## config.mk

```make
export PLATFORM = ihp-sg13g2
export DESIGN_NAME = fix_query_arbiter
export DESIGN_NICKNAME = d
export VERILOG_FILES = /design/src/rtl/fix_query_arbiter.sv
export SDC_FILE = /design/constraint.sdc
export NUM_CORES = 1
export LEC_CHECK = 0
export ABC_AREA = 1
export BUFFER_PORTS_ARGS = -buffer_cell sg13g2_buf_2
export CORE_ASPECT_RATIO = 1.1
export CORE_UTILIZATION = 35
export CTS_BUF_LIST = sg13g2_buf_8
export CTS_CLUSTER_SIZE = 4
export DETAILED_ROUTE_END_ITERATION = 16
export HOLD_SLACK_MARGIN = 0.02
export PLACE_DENSITY = 0.59
export SYNTH_ARGS = -nofsm -noshare
export SYNTH_HDL_FRONTEND = slang
export SYNTH_SLANG_ARGS = --single-unit
```

## constraint.sdc

```tcl
create_clock -name clk -period 3.5 [get_ports clk]
set_input_delay 0.525 -clock clk [delete_from_list [all_inputs] [get_ports clk]]
set_output_delay 0.525 -clock clk [all_outputs]
set_load 0.005 [all_outputs]
```

## src/rtl/fix_query_arbiter.sv

```systemverilog
// Shares the fix_parser_top lookup port between NUM_REQ clients: arbitrate, issue, wait, respond.
// Define FIX_QARB_FIXED_PRIO_EN for fixed lowest-index priority; default build is round-robin.
module fix_query_arbiter #(
  parameter int NUM_REQ    = 4,
  parameter int LOOKUP_LAT = 8,
  parameter int TAG_W      = 32,
  parameter int MSG_W      = 10,
  parameter int VAL_W      = 256
) (
  input  logic                     clk,
  input  logic                     rst,
  input  logic [NUM_REQ-1:0]       req_i,
  input  logic [NUM_REQ*TAG_W-1:0] req_tag_i,
  input  logic [NUM_REQ*MSG_W-1:0] req_msg_i,
  output logic [NUM_REQ-1:0]       gnt_o,
  output logic [NUM_REQ-1:0]       rsp_valid_o,
  output logic                     rsp_err_o,
  output logic [VAL_W-1:0]         rsp_value_o,
  output logic [TAG_W-1:0]         find_tag_o,
  output logic [MSG_W-1:0]         message_num_o,
  output logic                     read_message_o,
  input  logic [VAL_W-1:0]         output_value_i,
  input  logic                     empty_i
);

  localparam int IDX_W = $clog2(NUM_REQ);
  localparam int CNT_W = 8;

  typedef enum logic [1:0] {IDLE, ISSUE, WAIT, RESP} state_t;

  state_t                          state, state_nxt;
  logic [IDX_W-1:0]                owner, win;
  logic                            win_vld;
  logic [CNT_W-1:0]                cnt;
  logic [NUM_REQ-1:0][TAG_W-1:0]   tag_arr;
  logic [NUM_REQ-1:0][MSG_W-1:0]   msg_arr;

  assign tag_arr = req_tag_i;
  assign msg_arr = req_msg_i;

`ifdef FIX_QARB_FIXED_PRIO_EN
  always_comb begin
    win     = '0;
    win_vld = 1'b0;
    for (int i = NUM_REQ - 1; i >= 0; i--) begin
      if (req_i[IDX_W'(i)]) begin
        win     = IDX_W'(i);
        win_vld = 1'b1;
      end
    end
  end
`else
  logic [IDX_W-1:0] last;

  // Search starts one past the previous owner and wraps; first hit wins.
  always_comb begin
    win     = '0;
    win_vld = 1'b0;
    for (int i = 1; i <= NUM_REQ; i++) begin
      if (!win_vld && req_i[IDX_W'((int'(last) + i) % NUM_REQ)]) begin
        win     = IDX_W'((int'(last) + i) % NUM_REQ);
        win_vld = 1'b1;
      end
    end
  end

  always_ff @(posedge clk) begin
    if (rst)
      last <= IDX_W'(NUM_REQ - 1);
    else if (state == IDLE && win_vld)
      last <= win;
  end
`endif

  always_ff @(posedge clk) begin
    if (rst) state <= IDLE;
    else     state <= state_nxt;
  end

  always_comb begin
    state_nxt = state;
    case (state)
      IDLE:    if (win_vld) state_nxt = ISSUE;
      ISSUE:   state_nxt = empty_i ? RESP : WAIT;
      WAIT:    if (cnt == '0) state_nxt = RESP;
      default: state_nxt = IDLE;
    endcase
  end

  // Strobe must follow empty_i within ISSUE itself, so it is decoded from state, not flopped.
  assign read_message_o = (state == ISSUE) && !empty_i;

  always_ff @(posedge clk) begin
    if (rst) begin
      owner         <= '0;
      cnt           <= '0;
      gnt_o         <= '0;
      rsp_valid_o   <= '0;
      rsp_err_o     <= 1'b0;
      rsp_value_o   <= '0;
      find_tag_o    <= '0;
      message_num_o <= '0;
    end else begin
      gnt_o       <= '0;
      rsp_valid_o <= '0;
      rsp_err_o   <= 1'b0;
      case (state)
        IDLE: if (win_vld) begin
          owner         <= win;
          find_tag_o    <= tag_arr[win];
          message_num_o <= msg_arr[win];
          gnt_o         <= NUM_REQ'(1) << win;
        end
        ISSUE: if (empty_i) begin
          rsp_value_o <= '0;
          rsp_err_o   <= 1'b1;
          rsp_valid_o <= NUM_REQ'(1) << owner;
        end else begin
          cnt <= CNT_W'(LOOKUP_LAT - 1);
        end
        WAIT: if (cnt == '0) begin
          rsp_value_o <= output_value_i;
          rsp_valid_o <= NUM_REQ'(1) << owner;
        end else begin
          cnt <= cnt - 1'b1;
        end
        default: ;
      endcase
    end
  end

endmodule

```

==> results.md, run 1 <==
- Critical Path Fanout Max: 8
- Failing checks: fanout limit
- Largest net degree at the start of global routing: 17
- Total negative slack: 0 ps
- Synth warn: 1
- DRT iter0 DRCs: 1,063
- Final WL: around 94 mm
- Status: finished with violations
- H-tree depth: 4
- Post-DP HPWL: about 79 mm
- VDD IR max: a little over 10 mV
- Post-route ant nets: 0
- # IOs: between 700 and 800
- Fmax: 423 MHz
- Area added between synthesis and finish: 33.9%
- Max-slew violation count: 0
- Internal power: around 11 mW
- Fillers: around 5,400
- Area taken by multi-input logic gates: 12,000 sq um
- Critical path launch point type: flop
- Starting Density: 0.353
- CTS buffer count: between 90 and 100
- Die Ht: around 350 um
- DRT Metal2 WL: 48.1 mm
- Post-CTS Setup Inserts: 0
- Psw: 4.76 mW
- Sequential power share: 0.441
- Max cap viols: 0
- # DRC: 0
- Endpoints failing hold: 0
- Crit path required time: roughly 3700 ps
- Die area: about 110,000 sq um
- Hold slack final: between 200 and 300 ps
- Critical-path cell list: inv_1 -> nor2_1 -> buf_1 -> buf_1 -> buf_1 -> buf_1 -> buf_1 -> a21oi_2 -> nor2_1
- Max-fanout violation count: 1
- CTS Hold Buffers Added: 0
- Quantity of gates resized following cts: 0
- I/O Buffers: between 700 and 800
- CP Class: flop to flop
- RSZ-0062 raised after global routing: no
- Core region area: 87,600 sq um
- DR WL Metal3: about 43 mm
- DP Worst Slack: 951 ps
- Nets: roughly 3,500
- Logic gate share of total power: 0.327
- Tmin final: between 2000 and 2500 ps
- Seq/Total Area, Yosys: 0.509
- Clk sink count: roughly 320
- Die W: about 320 um
- Tot GR Track Use: 0.108
- First-pass GRT wire length: 134 mm
- Power per standard cell area: around 370 nW/um^2
- Root Driver: buf_8
- Synth Area per Inst: ~17 sq um
- #FFs+latches synth: ~320
- Cell leakage power: 3120 nW
- Tcrit/Tclk final: 0.675
- Slew headroom: 0.751
- Crit. End Element: flop
- DRT Pass-1 Iters: 5
- Via/cell ratio: around 5.5
- Clock power frac: 0.232
- Number of global-route vias before repair: between 15,000 and 20,000
- Vias: between 15,000 and 20,000
- Worst Tran Pin Value: approximately 620 ps
- Clk Latency, worst-skew pair: about 360 ps
- Register area: about 16,000 sq um
- GPL Wtd Cong: 0.683
- Fin worst setup slack: 1140 ps
- Sw Share: 0.309
- Clock Skew: 9.71 ps
- Row count: just over 80
- Pwr Total: 15.4 mW
- Synth cell types: 32
- Crit path DAT: 2590 ps
- CTS Buffer Depth: 3
- Synth Cell Area: about 31,000 sq um
- Setup-failing EPs final: 0
- Clock Pin Slew Worst Setup and Hold Paths: approximately 30 ps
- Slowest cell on crit path: nor2_1
- GRT Residual Overflow: 0
- CTS tree: done
- Drt wl/cell: slightly above 30 um
- Tapcells: 0
- Post-route cell area: a little over 40,000 sq um
- DP Area: between 30,000 and 40,000 sq um
- Wire length on Metal4: ~2.4 mm
- Hold Path Class: flop to flop
- Initial antenna violation count: 1
- Cell count after synthesis: 1,798
- Max stage delay on crit path: between 400 and 500 ps
- Crit path top cell by count: buf_1
- Share of layout cells above drive strength 1: 0.356
-- power by group through the flow --
stage | clock network (mW) | logic (mW) | registers (mW)
floorplan | 0 | 3.86 | 6.71
global placement | 0 | 4.94 | 6.81
detailed placement | 0 | 4.99 | 6.83
CTS | 3.61 | 5.02 | 6.80
finish | 3.57 | 5.03 | 6.79
global route | 3.79 | 5.59 | 6.87
-- worst paths after layout --
kind / startpoint / to / slack [ps] / cells past startpoint
worst max-delay path: state[1]$_SDFFE_PP0P_ / rsp_value_o[94]$_SDFFE_PP0P_ / 1140 / 9
worst min-delay path: cnt[7]$_SDFFE_PP0P_ / cnt[7]$_SDFFE_PP0P_ / 290 / 2
worst max register to register: state[1]$_SDFFE_PP0P_ / rsp_value_o[94]$_SDFFE_PP0P_ / 1140 / 9
worst min register to register: cnt[7]$_SDFFE_PP0P_ / cnt[7]$_SDFFE_PP0P_ / 290 / 2
-- layout by cell type (no fill, tap or decap) --
master,n
nor4_2,4
xnor2_1,1
buf_2,745
nand3_1,122
buf_1,228
nand2b_1,50
a22oi_1,1
nor2_1,287
inv_2,2
nand3b_1,20
dfrbpq_1,321
nand2b_2,1
a21oi_1,105
inv_4,6
inv_1,38
antennanp,1
nor2_2,9
nand2_1,148
a21oi_2,196
nor4_1,1
o21ai_1,285
nor3_1,7
nor2b_2,2
nand2_2,4
buf_8,113
tiehi,321
xor2_1,2
nor2b_1,20
and2_1,1
nand4_1,1
-- Yosys cell counts --
cell type | instances | area, sq um
a21oi_1 | 105 | 953
a21oi_2 | 196 | 2840
a22oi_1 | 1 | 10.8
and2_1 | 1 | 9.07
buf_1 | 44 | 319
buf_16 | 23 | 1040
buf_2 | 33 | 299
buf_4 | 25 | 363
buf_8 | 37 | 873
dfrbpq_1 | 321 | 15700
dlygate4sd2_1 | 3 | 43.5
inv_1 | 37 | 201
inv_2 | 1 | 7.26
inv_4 | 6 | 65.3
nand2_1 | 148 | 1070
nand2_2 | 4 | 43.5
nand2b_1 | 50 | 454
nand2b_2 | 1 | 14.5
nand3_1 | 122 | 1110
nand3b_1 | 20 | 254
nand4_1 | 1 | 10.9
nor2_1 | 287 | 2080
nor2_2 | 9 | 98.0
nor2b_1 | 20 | 181
nor2b_2 | 2 | 25.4
nor3_1 | 7 | 63.5
nor4_1 | 1 | 10.9
nor4_2 | 4 | 87.1
o21ai_1 | 285 | 2590
tiehi | 1 | 7.26
xnor2_1 | 1 | 14.5
xor2_1 | 2 | 29.0
-- area by class of cell --
| class | instances | share of cell area |
|---|---|---|
| timing repair buffer | 973 | 0.203 |
| inverter | 44 | 0.00662 |
| tie | 321 | 0.0563 |
| multi-input combinational | 1267 | 0.289 |
| clock buffer | 113 | 0.0644 |
| antenna | 1 | 0.000132 |
| clock inverter | 2 | 0.000307 |
| sequential | 321 | 0.380 |
-- sequential cells by signal, summed over array words and instances, names as in the netlist --
register,count
gnt_o,4
owner,2
message_num_o,10
cnt,8
last,2
rsp_value_o,256
rsp_valid_o,4
find_tag_o,32
state,2
rsp_err_o,1
-- per-stage QoR --
| step | instances | util |
|---|---|---|
| after CTS | 3041 | 0.472 |
| final | 3042 | 0.472 |
| after floorplan | 2118 | - |
| after global placement | 2926 | 0.442 |
| after global routing | 3042 | 0.472 |
| after detailed placement | 2926 | 0.442 |
-- cells by family (layout without fill, tap and decap cells) --
family,Yosys count,count (layout),synth area share
AND/OR/NAND/NOR,677,677,0.178
AO/OA/AOI/OAI,587,587,0.207
flip-flops,321,321,0.509
buffers and inverters,209,1132,0.104
XOR/XNOR,3,3,0.00141
other,1,322,0.000235
-- critical path: cells and delay by family (launching register included) --
kind | cells | cell delay [ps]
flops | 1 | 180
buf+inv | 6 | 1380
simple gates | 2 | 570
compound gates | 1 | 100
-- per-layer routing --
metal / global-route usage / vias up / share of wire
Metal4: 0.00231 / 8 / 0.026
Metal5: 0 / - / 0.00084
Metal2: 0.258 / 7764 / 0.51
Metal3: 0.179 / 374 / 0.46
Metal1: - / 8481 / -
Power figures use the tool's default switching activity.
==> run 2: changes to the inputs <==
--- a/config.mk
+++ b/config.mk
@@ -5,7 +5,7 @@
 export SDC_FILE = /design/constraint.sdc
 export NUM_CORES = 1
 export LEC_CHECK = 0
-export ABC_AREA = 1
+export ABC_AREA = 0
 export BUFFER_PORTS_ARGS = -buffer_cell sg13g2_buf_2
 export CORE_ASPECT_RATIO = 1.1
 export CORE_UTILIZATION = 35
@@ -13,7 +13,7 @@
 export CTS_CLUSTER_SIZE = 4
 export DETAILED_ROUTE_END_ITERATION = 16
 export HOLD_SLACK_MARGIN = 0.02
-export PLACE_DENSITY = 0.59
+export PLACE_DENSITY = 0.6
 export SYNTH_ARGS = -nofsm -noshare
 export SYNTH_HDL_FRONTEND = slang
 export SYNTH_SLANG_ARGS = --single-unit
==> constraint.sdc (replaced) <==
create_clock -name clk -period 2.2 [get_ports clk]
set_input_delay 0.33 -clock clk [delete_from_list [all_inputs] [get_ports clk]]
set_output_delay 0.33 -clock clk [all_outputs]
set_load 0.005 [all_outputs]
==> run 2 against run 1 <==
Compared with the run above:
- the flow still finishes with violations (fanout limit)
- clock power increased by 59%
- sequential cell count did not move
- cell count down 6.6%
- design area decreased by 3.2%
- fmax grew 37%
- core utilization rose by 3.0 points
- hold slack got worse by 140 ps
- die area shrank 7.4%
- global-route usage grew 0.35 points
- routed wire length shrank 4.0%
- via count shrank 5.8%
- highest routed layer is now Metal4
==> results.md, run 2 <==
- Leading area contributor after synthesis: dfrbpq_1
- Clock Pin Slew Worst Setup and Hold Paths: 30 ps
- Seq/Total Area, Yosys: 0.555
- Vias: between 15,000 and 20,000
- Synth area leaders: dfrbpq_1 (55%), nand3_1 (16%), a21oi_1 (8.9%), mux2_1 (3.8%), buf_1 (2.2%)
- Tapcells: 0
- Top Metal Used: Metal4
- Worst R2R End: rsp_value_o[27]$_SDFFE_PP0P_
- Nets: ~3,300
- GRT Residual Overflow: 0
- Wire length on Metal4: 2.23 mm
- Hold Path Class: input pin to flop
- Hold EP: rsp_value_o[16]$_SDFFE_PP0P_
- Setup crit start: cnt[0]$_SDFFE_PP0P_
- Post-synth top cells: nand3_1 (512), dfrbpq_1 (321), a21oi_1 (278), buf_1 (86), nand2_1 (68)
- Largest net degree at the start of global routing: 17
- Worst Tran Pin Value: 477 ps
- Area added between synthesis and finish: 41.4%
- Fillers: 4,687
- Synth Flop Type: dfrbpq_1
- CTS buffer count: a little under 100
- Area taken by multi-input logic gates: around 10,000 sq um
- Share of layout cells above drive strength 1: 0.310
- # DRC: 0
- Yosys top cell area share: 0.555
- Cell leakage power: roughly 2700 nW
- Power per standard cell area: ~400 nW/um^2
- Via/cell ratio: roughly 5.5
- Die area: roughly 100,000 sq um
- Most frequent cells in the layout: buf_2 (755), nand3_1 (512), dfrbpq_1 (321), tiehi (321), a21oi_1 (278)
- Max cap viols: 0
- DRT iter0 DRCs: between 800 and 900
- Clock Skew: around 13 ps
- Tcrit/Tclk final: 0.784
- Post-route cell area: approximately 40,000 sq um
- DRT Pass-1 Iters: 5
- R2r startpoint: cnt[0]$_SDFFE_PP0P_
- Worst R2R Path Depth: 10
- Ant. Diodes: 0
- DP Area: roughly 37,000 sq um
- Crit. End Element: flop
- Failing checks: fanout limit
- Biggest register: rsp_value_o
- Tot GR Track Use: 0.111
- Register-to-register setup slack: about 480 ps
- Fmax: between 500 and 600 MHz
- Synth warn: 1
- Status: finished with violations
- Synth Area per Inst: around 18 sq um
- H-tree depth: 4
- Die W: 306 um
- Max reg flops: 256
- Row count: approximately 80
- DR WL Metal3: 41.5 mm
- Initial antenna violation count: 0
- Starting Density: 0.355
- Synth Cell Area: 28,300 sq um
- Endpoints failing hold: 0
- CTS tree: done
- I/O Buffers: between 700 and 800
- Number of global-route vias before repair: between 15,000 and 20,000
- Setup-failing EPs final: 0
- Synth cell types: 31
- Total negative slack: 0 ps
- Hold Startpoint: output_value_i[16]
- Clk Latency, worst-skew pair: between 300 and 400 ps
- Biggest regs: rsp_value_o (256), find_tag_o (32), message_num_o (10)
- Post-route ant nets: 0
- Critical Path Fanout Max: 8
- Slew headroom: 0.810
- Root Driver: buf_8
- Most common cell in the netlist: nand3_1
- Tmin final: ~1700 ps
- Crit path required time: ~2400 ps
- Clk sink count: 321
- Max-slew violation count: 0
- CP Class: flop to flop
- RSZ-0062 raised after global routing: no
- Max-fanout violation count: 1
- #FFs+latches synth: roughly 320
- DRT Metal2 WL: about 46 mm
- First-pass GRT wire length: about 130 mm
- CTS Hold Buffers Added: 0
- VDD IR max: between 5 and 6 mV
- # IOs: roughly 740
- Worst Hold Depth: 3
- Most common cell after layout, fill and taps aside: buf_2
- Register area: roughly 16,000 sq um
- Post-CTS Setup Inserts: 0
- Crit path DAT: between 1500 and 2000 ps
- GPL Wtd Cong: 0.680
- Quantity of gates resized following cts: 0
- Final WL: roughly 90 mm
- Post-DP HPWL: ~76 mm
- Cell count after synthesis: ~1,600
- Critical path launch point type: flop
- Die Ht: 333 um
- CTS Buffer Depth: 3
- Drt wl/cell: roughly 32 um
- Core region area: roughly 80,000 sq um
-- run 2: cell count changes after synthesis, moves of 20 or more --
cell / previous run / this run
nand3_1: 122 / 512
o21ai_1: 285 / 10
nor2_1: 287 / 51
a21oi_2: 196 / 0
a21oi_1: 105 / 278
nand2_1: 148 / 68
mux2_1: 0 / 60
nand2b_1: 50 / 4
buf_1: 44 / 86
inv_1: 37 / 11
a22oi_1: 1 / 21
buf_16: 23 / 3
-- run 2: layout make-up --
type                       count  share of cell area
timing repair buffer        1007               0.219
inverter                      11             0.00149
sequential                   321               0.393
tie                          321              0.0582
multi-input combinational   1067               0.262
clock inverter                 2            0.000317
clock buffer                 113              0.0665
-- run 2: metrics by stage --
stage	instances	total power, mW	setup WS [ps]	util	hold WS, ps
final	2842	15.8	475	0.502	150
after global routing	2842	16.4	296	0.502	89.8
after CTS	2842	15.9	452	0.502	100
after detailed placement	2727	10.2	393	0.468	293
after global placement	2727	10.2	459	0.468	283
after floorplan	1895	9.49	801	-	262
-- run 2: routing by layer --
layer / vias up / GRT usage
Metal5: - / 0
Metal4: 0 / 0.00314
Metal3: 275 / 0.185
Metal2: 7254 / 0.265
Metal1: 8135 / -
-- run 2: worst max-delay path, stage by stage, from the launching register on --
cell and delay, ps:
dfrbpq_1 230, nor4_2 220, nand2b_2 110, nor2_2 130, and2_1 170, buf_8 110, buf_8 80, buf_1 120
buf_1 190, nand3_1 140, a21oi_1 90
-- run 2: kinds of logic after synthesis --
family                 Yosys count  synth area share
buffers and inverters          186            0.0748
multiplexers                    72            0.0546
flip-flops                     321             0.555
AND/OR/NAND/NOR                680             0.212
AO/OA/AOI/OAI                  315             0.103
other                            1          0.000256
-- run 2: report_power, final --
group          switching (mW)  internal, mW
combinational            1.05         0.816
sequential             0.0942          8.20
clock                    1.93          3.74
-- run 2: worst max path at each step --
| stage | depth (start not counted) | end | slack (ps) |
|---|---|---|---|
| finish | 10 | rsp_value_o[27]$_SDFFE_PP0P_ | 480 |
| floorplan | 9 | find_tag_o[18]$_SDFFE_PP0P_ | 800 |
| global route | 10 | rsp_value_o[27]$_SDFFE_PP0P_ | 300 |
| detailed placement | 10 | find_tag_o[14]$_SDFFE_PP0P_ | 390 |
| global placement | 10 | find_tag_o[12]$_SDFFE_PP0P_ | 460 |
| CTS | 10 | rsp_value_o[27]$_SDFFE_PP0P_ | 450 |
==> run 3: changes to the inputs <==
--- a/config.mk
+++ b/config.mk
@@ -13,7 +13,7 @@
 export CTS_CLUSTER_SIZE = 4
 export DETAILED_ROUTE_END_ITERATION = 16
 export HOLD_SLACK_MARGIN = 0.02
-export PLACE_DENSITY = 0.6
+export PLACE_DENSITY = 0.63
 export SYNTH_ARGS = -nofsm -noshare
 export SYNTH_HDL_FRONTEND = slang
 export SYNTH_SLANG_ARGS = --single-unit
==> constraint.sdc (replaced) <==
create_clock -name clk -period 1.5 [get_ports clk]
set_input_delay 0.225 -clock clk [delete_from_list [all_inputs] [get_ports clk]]
set_output_delay 0.225 -clock clk [all_outputs]
set_load 0.005 [all_outputs]
==> run 3 against run 2 <==
Compared with the run above:
- routed wire length increased by 5.3%
- combinational power increased by 77%
- critical endpoint is now rsp_value_o[229]$_SDFFE_PP0P_
- global-route usage increased by 0.36 points
- sequential cell count unchanged
- sequential share of layout area decreased by 3.2 points
- largest power group unchanged
- clock skew decreased by 4.6 ps
- worst setup slack got worse by 380 ps
- the run still ends with fanout limit unresolved
- critical path type unchanged
- power increased by 50%
- fmax increased by 23%
- clock-buffer cell count unchanged
- clock power increased by 46%
==> results.md, run 3 (synthesized netlist as in run 2, its figures left out) <==
- Post-DP HPWL: roughly 76 mm
- Fmax: a little over 700 MHz
- Die Ht: approximately 330 um
- Max reg flops: approximately 260
- Cell leakage power: 2580 nW
- GPL Wtd Cong: slightly below 0.7
- Tot GR Track Use: 0.115
- # DRC: 0
- Die area: just over 100,000 sq um
- Pwr Total: between 20 and 25 mW
- Tmin final: roughly 1400 ps
- Root Driver: buf_8
- DRT Pass-1 Iters: 4
- I/O Buffers: roughly 740
- Slew headroom: 0.899
- H-tree depth: 4
- GRT Residual Overflow: 0
- Max cap viols: 0
- Hold Path Class: input pin to flop
- Area added between synthesis and finish: 53.9%
- Nets: 3,467
- Tapcells: 0
- Clock Skew: slightly below 9 ps
- Power per standard cell area: between 500 and 600 nW/um^2
- Total negative slack: 0 ps
- Biggest register: rsp_value_o
- Max-slew violation count: 0
- Hold slack final: between 50 and 60 ps
- DRT iter0 DRCs: a little under 900
- Post-route ant nets: 0
- Initial antenna violation count: 0
- Core region area: around 80,000 sq um
- Endpoints failing hold: 0
- Row count: approximately 80
- Die W: ~310 um
- Clk sink count: 321
- Fin worst setup slack: about 96 ps
- CTS tree: done
- Clk Latency, worst-skew pair: 350 ps
- Via/cell ratio: approximately 5.6
- Crit. End Element: flop
- Register-to-register setup slack: around 96 ps
- Starting Density: 0.355
- # IOs: about 740
- CTS Buffer Depth: 3
- Most common cell after layout, fill and taps aside: buf_2
- Ant. Diodes: 0
- Setup-failing EPs final: 0
- Critical path launch point type: flop
- Most frequent cells in the layout: buf_2 (790), nand3_1 (512), dfrbpq_1 (321), tiehi (321), a21oi_1 (278)
- First-pass GRT wire length: roughly 130 mm
- Tcrit/Tclk final: 0.936
- Status: finished with violations
- Max-fanout violation count: 1
- Critical Path Fanout Max: 7
- Drt wl/cell: around 31 um
- Largest net degree at the start of global routing: 17
- CP Class: flop to flop
- Vias: between 15,000 and 20,000
- CTS buffer count: 98
- Clock Pin Slew Worst Setup and Hold Paths: around 20 ps
- Share of layout cells above drive strength 1: 0.313
- Failing checks: fanout limit
- Number of global-route vias before repair: 17,400
- Crit path required time: approximately 1700 ps
- Worst Tran Pin Value: between 200 and 300 ps
- VDD IR max: slightly below 9 mV
- Crit path DAT: about 1600 ps
- Final WL: around 95 mm
- DP Worst Slack: -97.9 ps
- Biggest regs: rsp_value_o (256), find_tag_o (32), message_num_o (10)
==> run 3: changes by cell type in the layout (fill, tap and decap cells not counted), sizes merged <==
cell,before,now
buf,1120,1165
dlygate4sd3,0,164
==> run 3: worst paths after layout <==
kind / end / cells after the start / from
max: rsp_value_o[229]$_SDFFE_PP0P_ / 9 / cnt[1]$_SDFFE_PP0P_
max reg2reg: rsp_value_o[229]$_SDFFE_PP0P_ / 9 / cnt[1]$_SDFFE_PP0P_
min: rsp_value_o[169]$_SDFFE_PP0P_ / 3 / output_value_i[169]
min reg2reg: find_tag_o[31]$_SDFFE_PP0P_ / 2 / find_tag_o[31]$_SDFFE_PP0P_
==> run 3: area by class of cell <==
type,count,area (sq um)
Fill cell,4361,36200
Sequential cell,321,15700
Timing Repair Buffer,1216,12300
Multi-Input combinational cell,1067,10500
Clock buffer,113,2670
Tie cell,321,2330
Inverter,11,59.9
Clock inverter,2,12.7
==> run 3: report_power, final <==
part,internal (mW),switching [mW],total [mW]
registers,12.0,0.137,12.2
clock network,5.49,2.80,8.29
logic,1.64,1.67,3.31
==> run 3: routing by layer <==
layer	share of wire	up-vias	GRT usage	routed length, um
Metal5	0.00043	-	0	41
Metal4	0.036	4	0.00467	3420
Metal2	0.50	7988	0.268	47400
Metal1	-	8568	-	-
Metal3	0.46	471	0.194	43900
==> run 3: critical path, cell delays in order (launching register included) <==
cell and delay, ps:
dfrbpq_1 200, nor4_2 190, nand2b_2 100, nor2_2 100
and2_2 150, buf_8 100, buf_8 80, buf_1 150
nand3_1 110, a21oi_1 90
==> run 3: timing repair <==
action                                  4_1_cts  5_1_grt
hold buffers                                142       22
endpoints found under the hold margin       142       22
endpoints found under the setup margin      143      249
resized for setup                             3       25
pin swaps                                     0        6
setup buffers                                 0        5
==> run 3: through the flow <==
stage | util | instance area (sq um) | instances
after global placement | 0.478 | 38100 | 2766
final | 0.546 | 43600 | 3051
after detailed placement | 0.478 | 38100 | 2767
after global routing | 0.546 | 43600 | 3051
after floorplan | - | 30700 | 1895
after CTS | 0.540 | 43100 | 3024
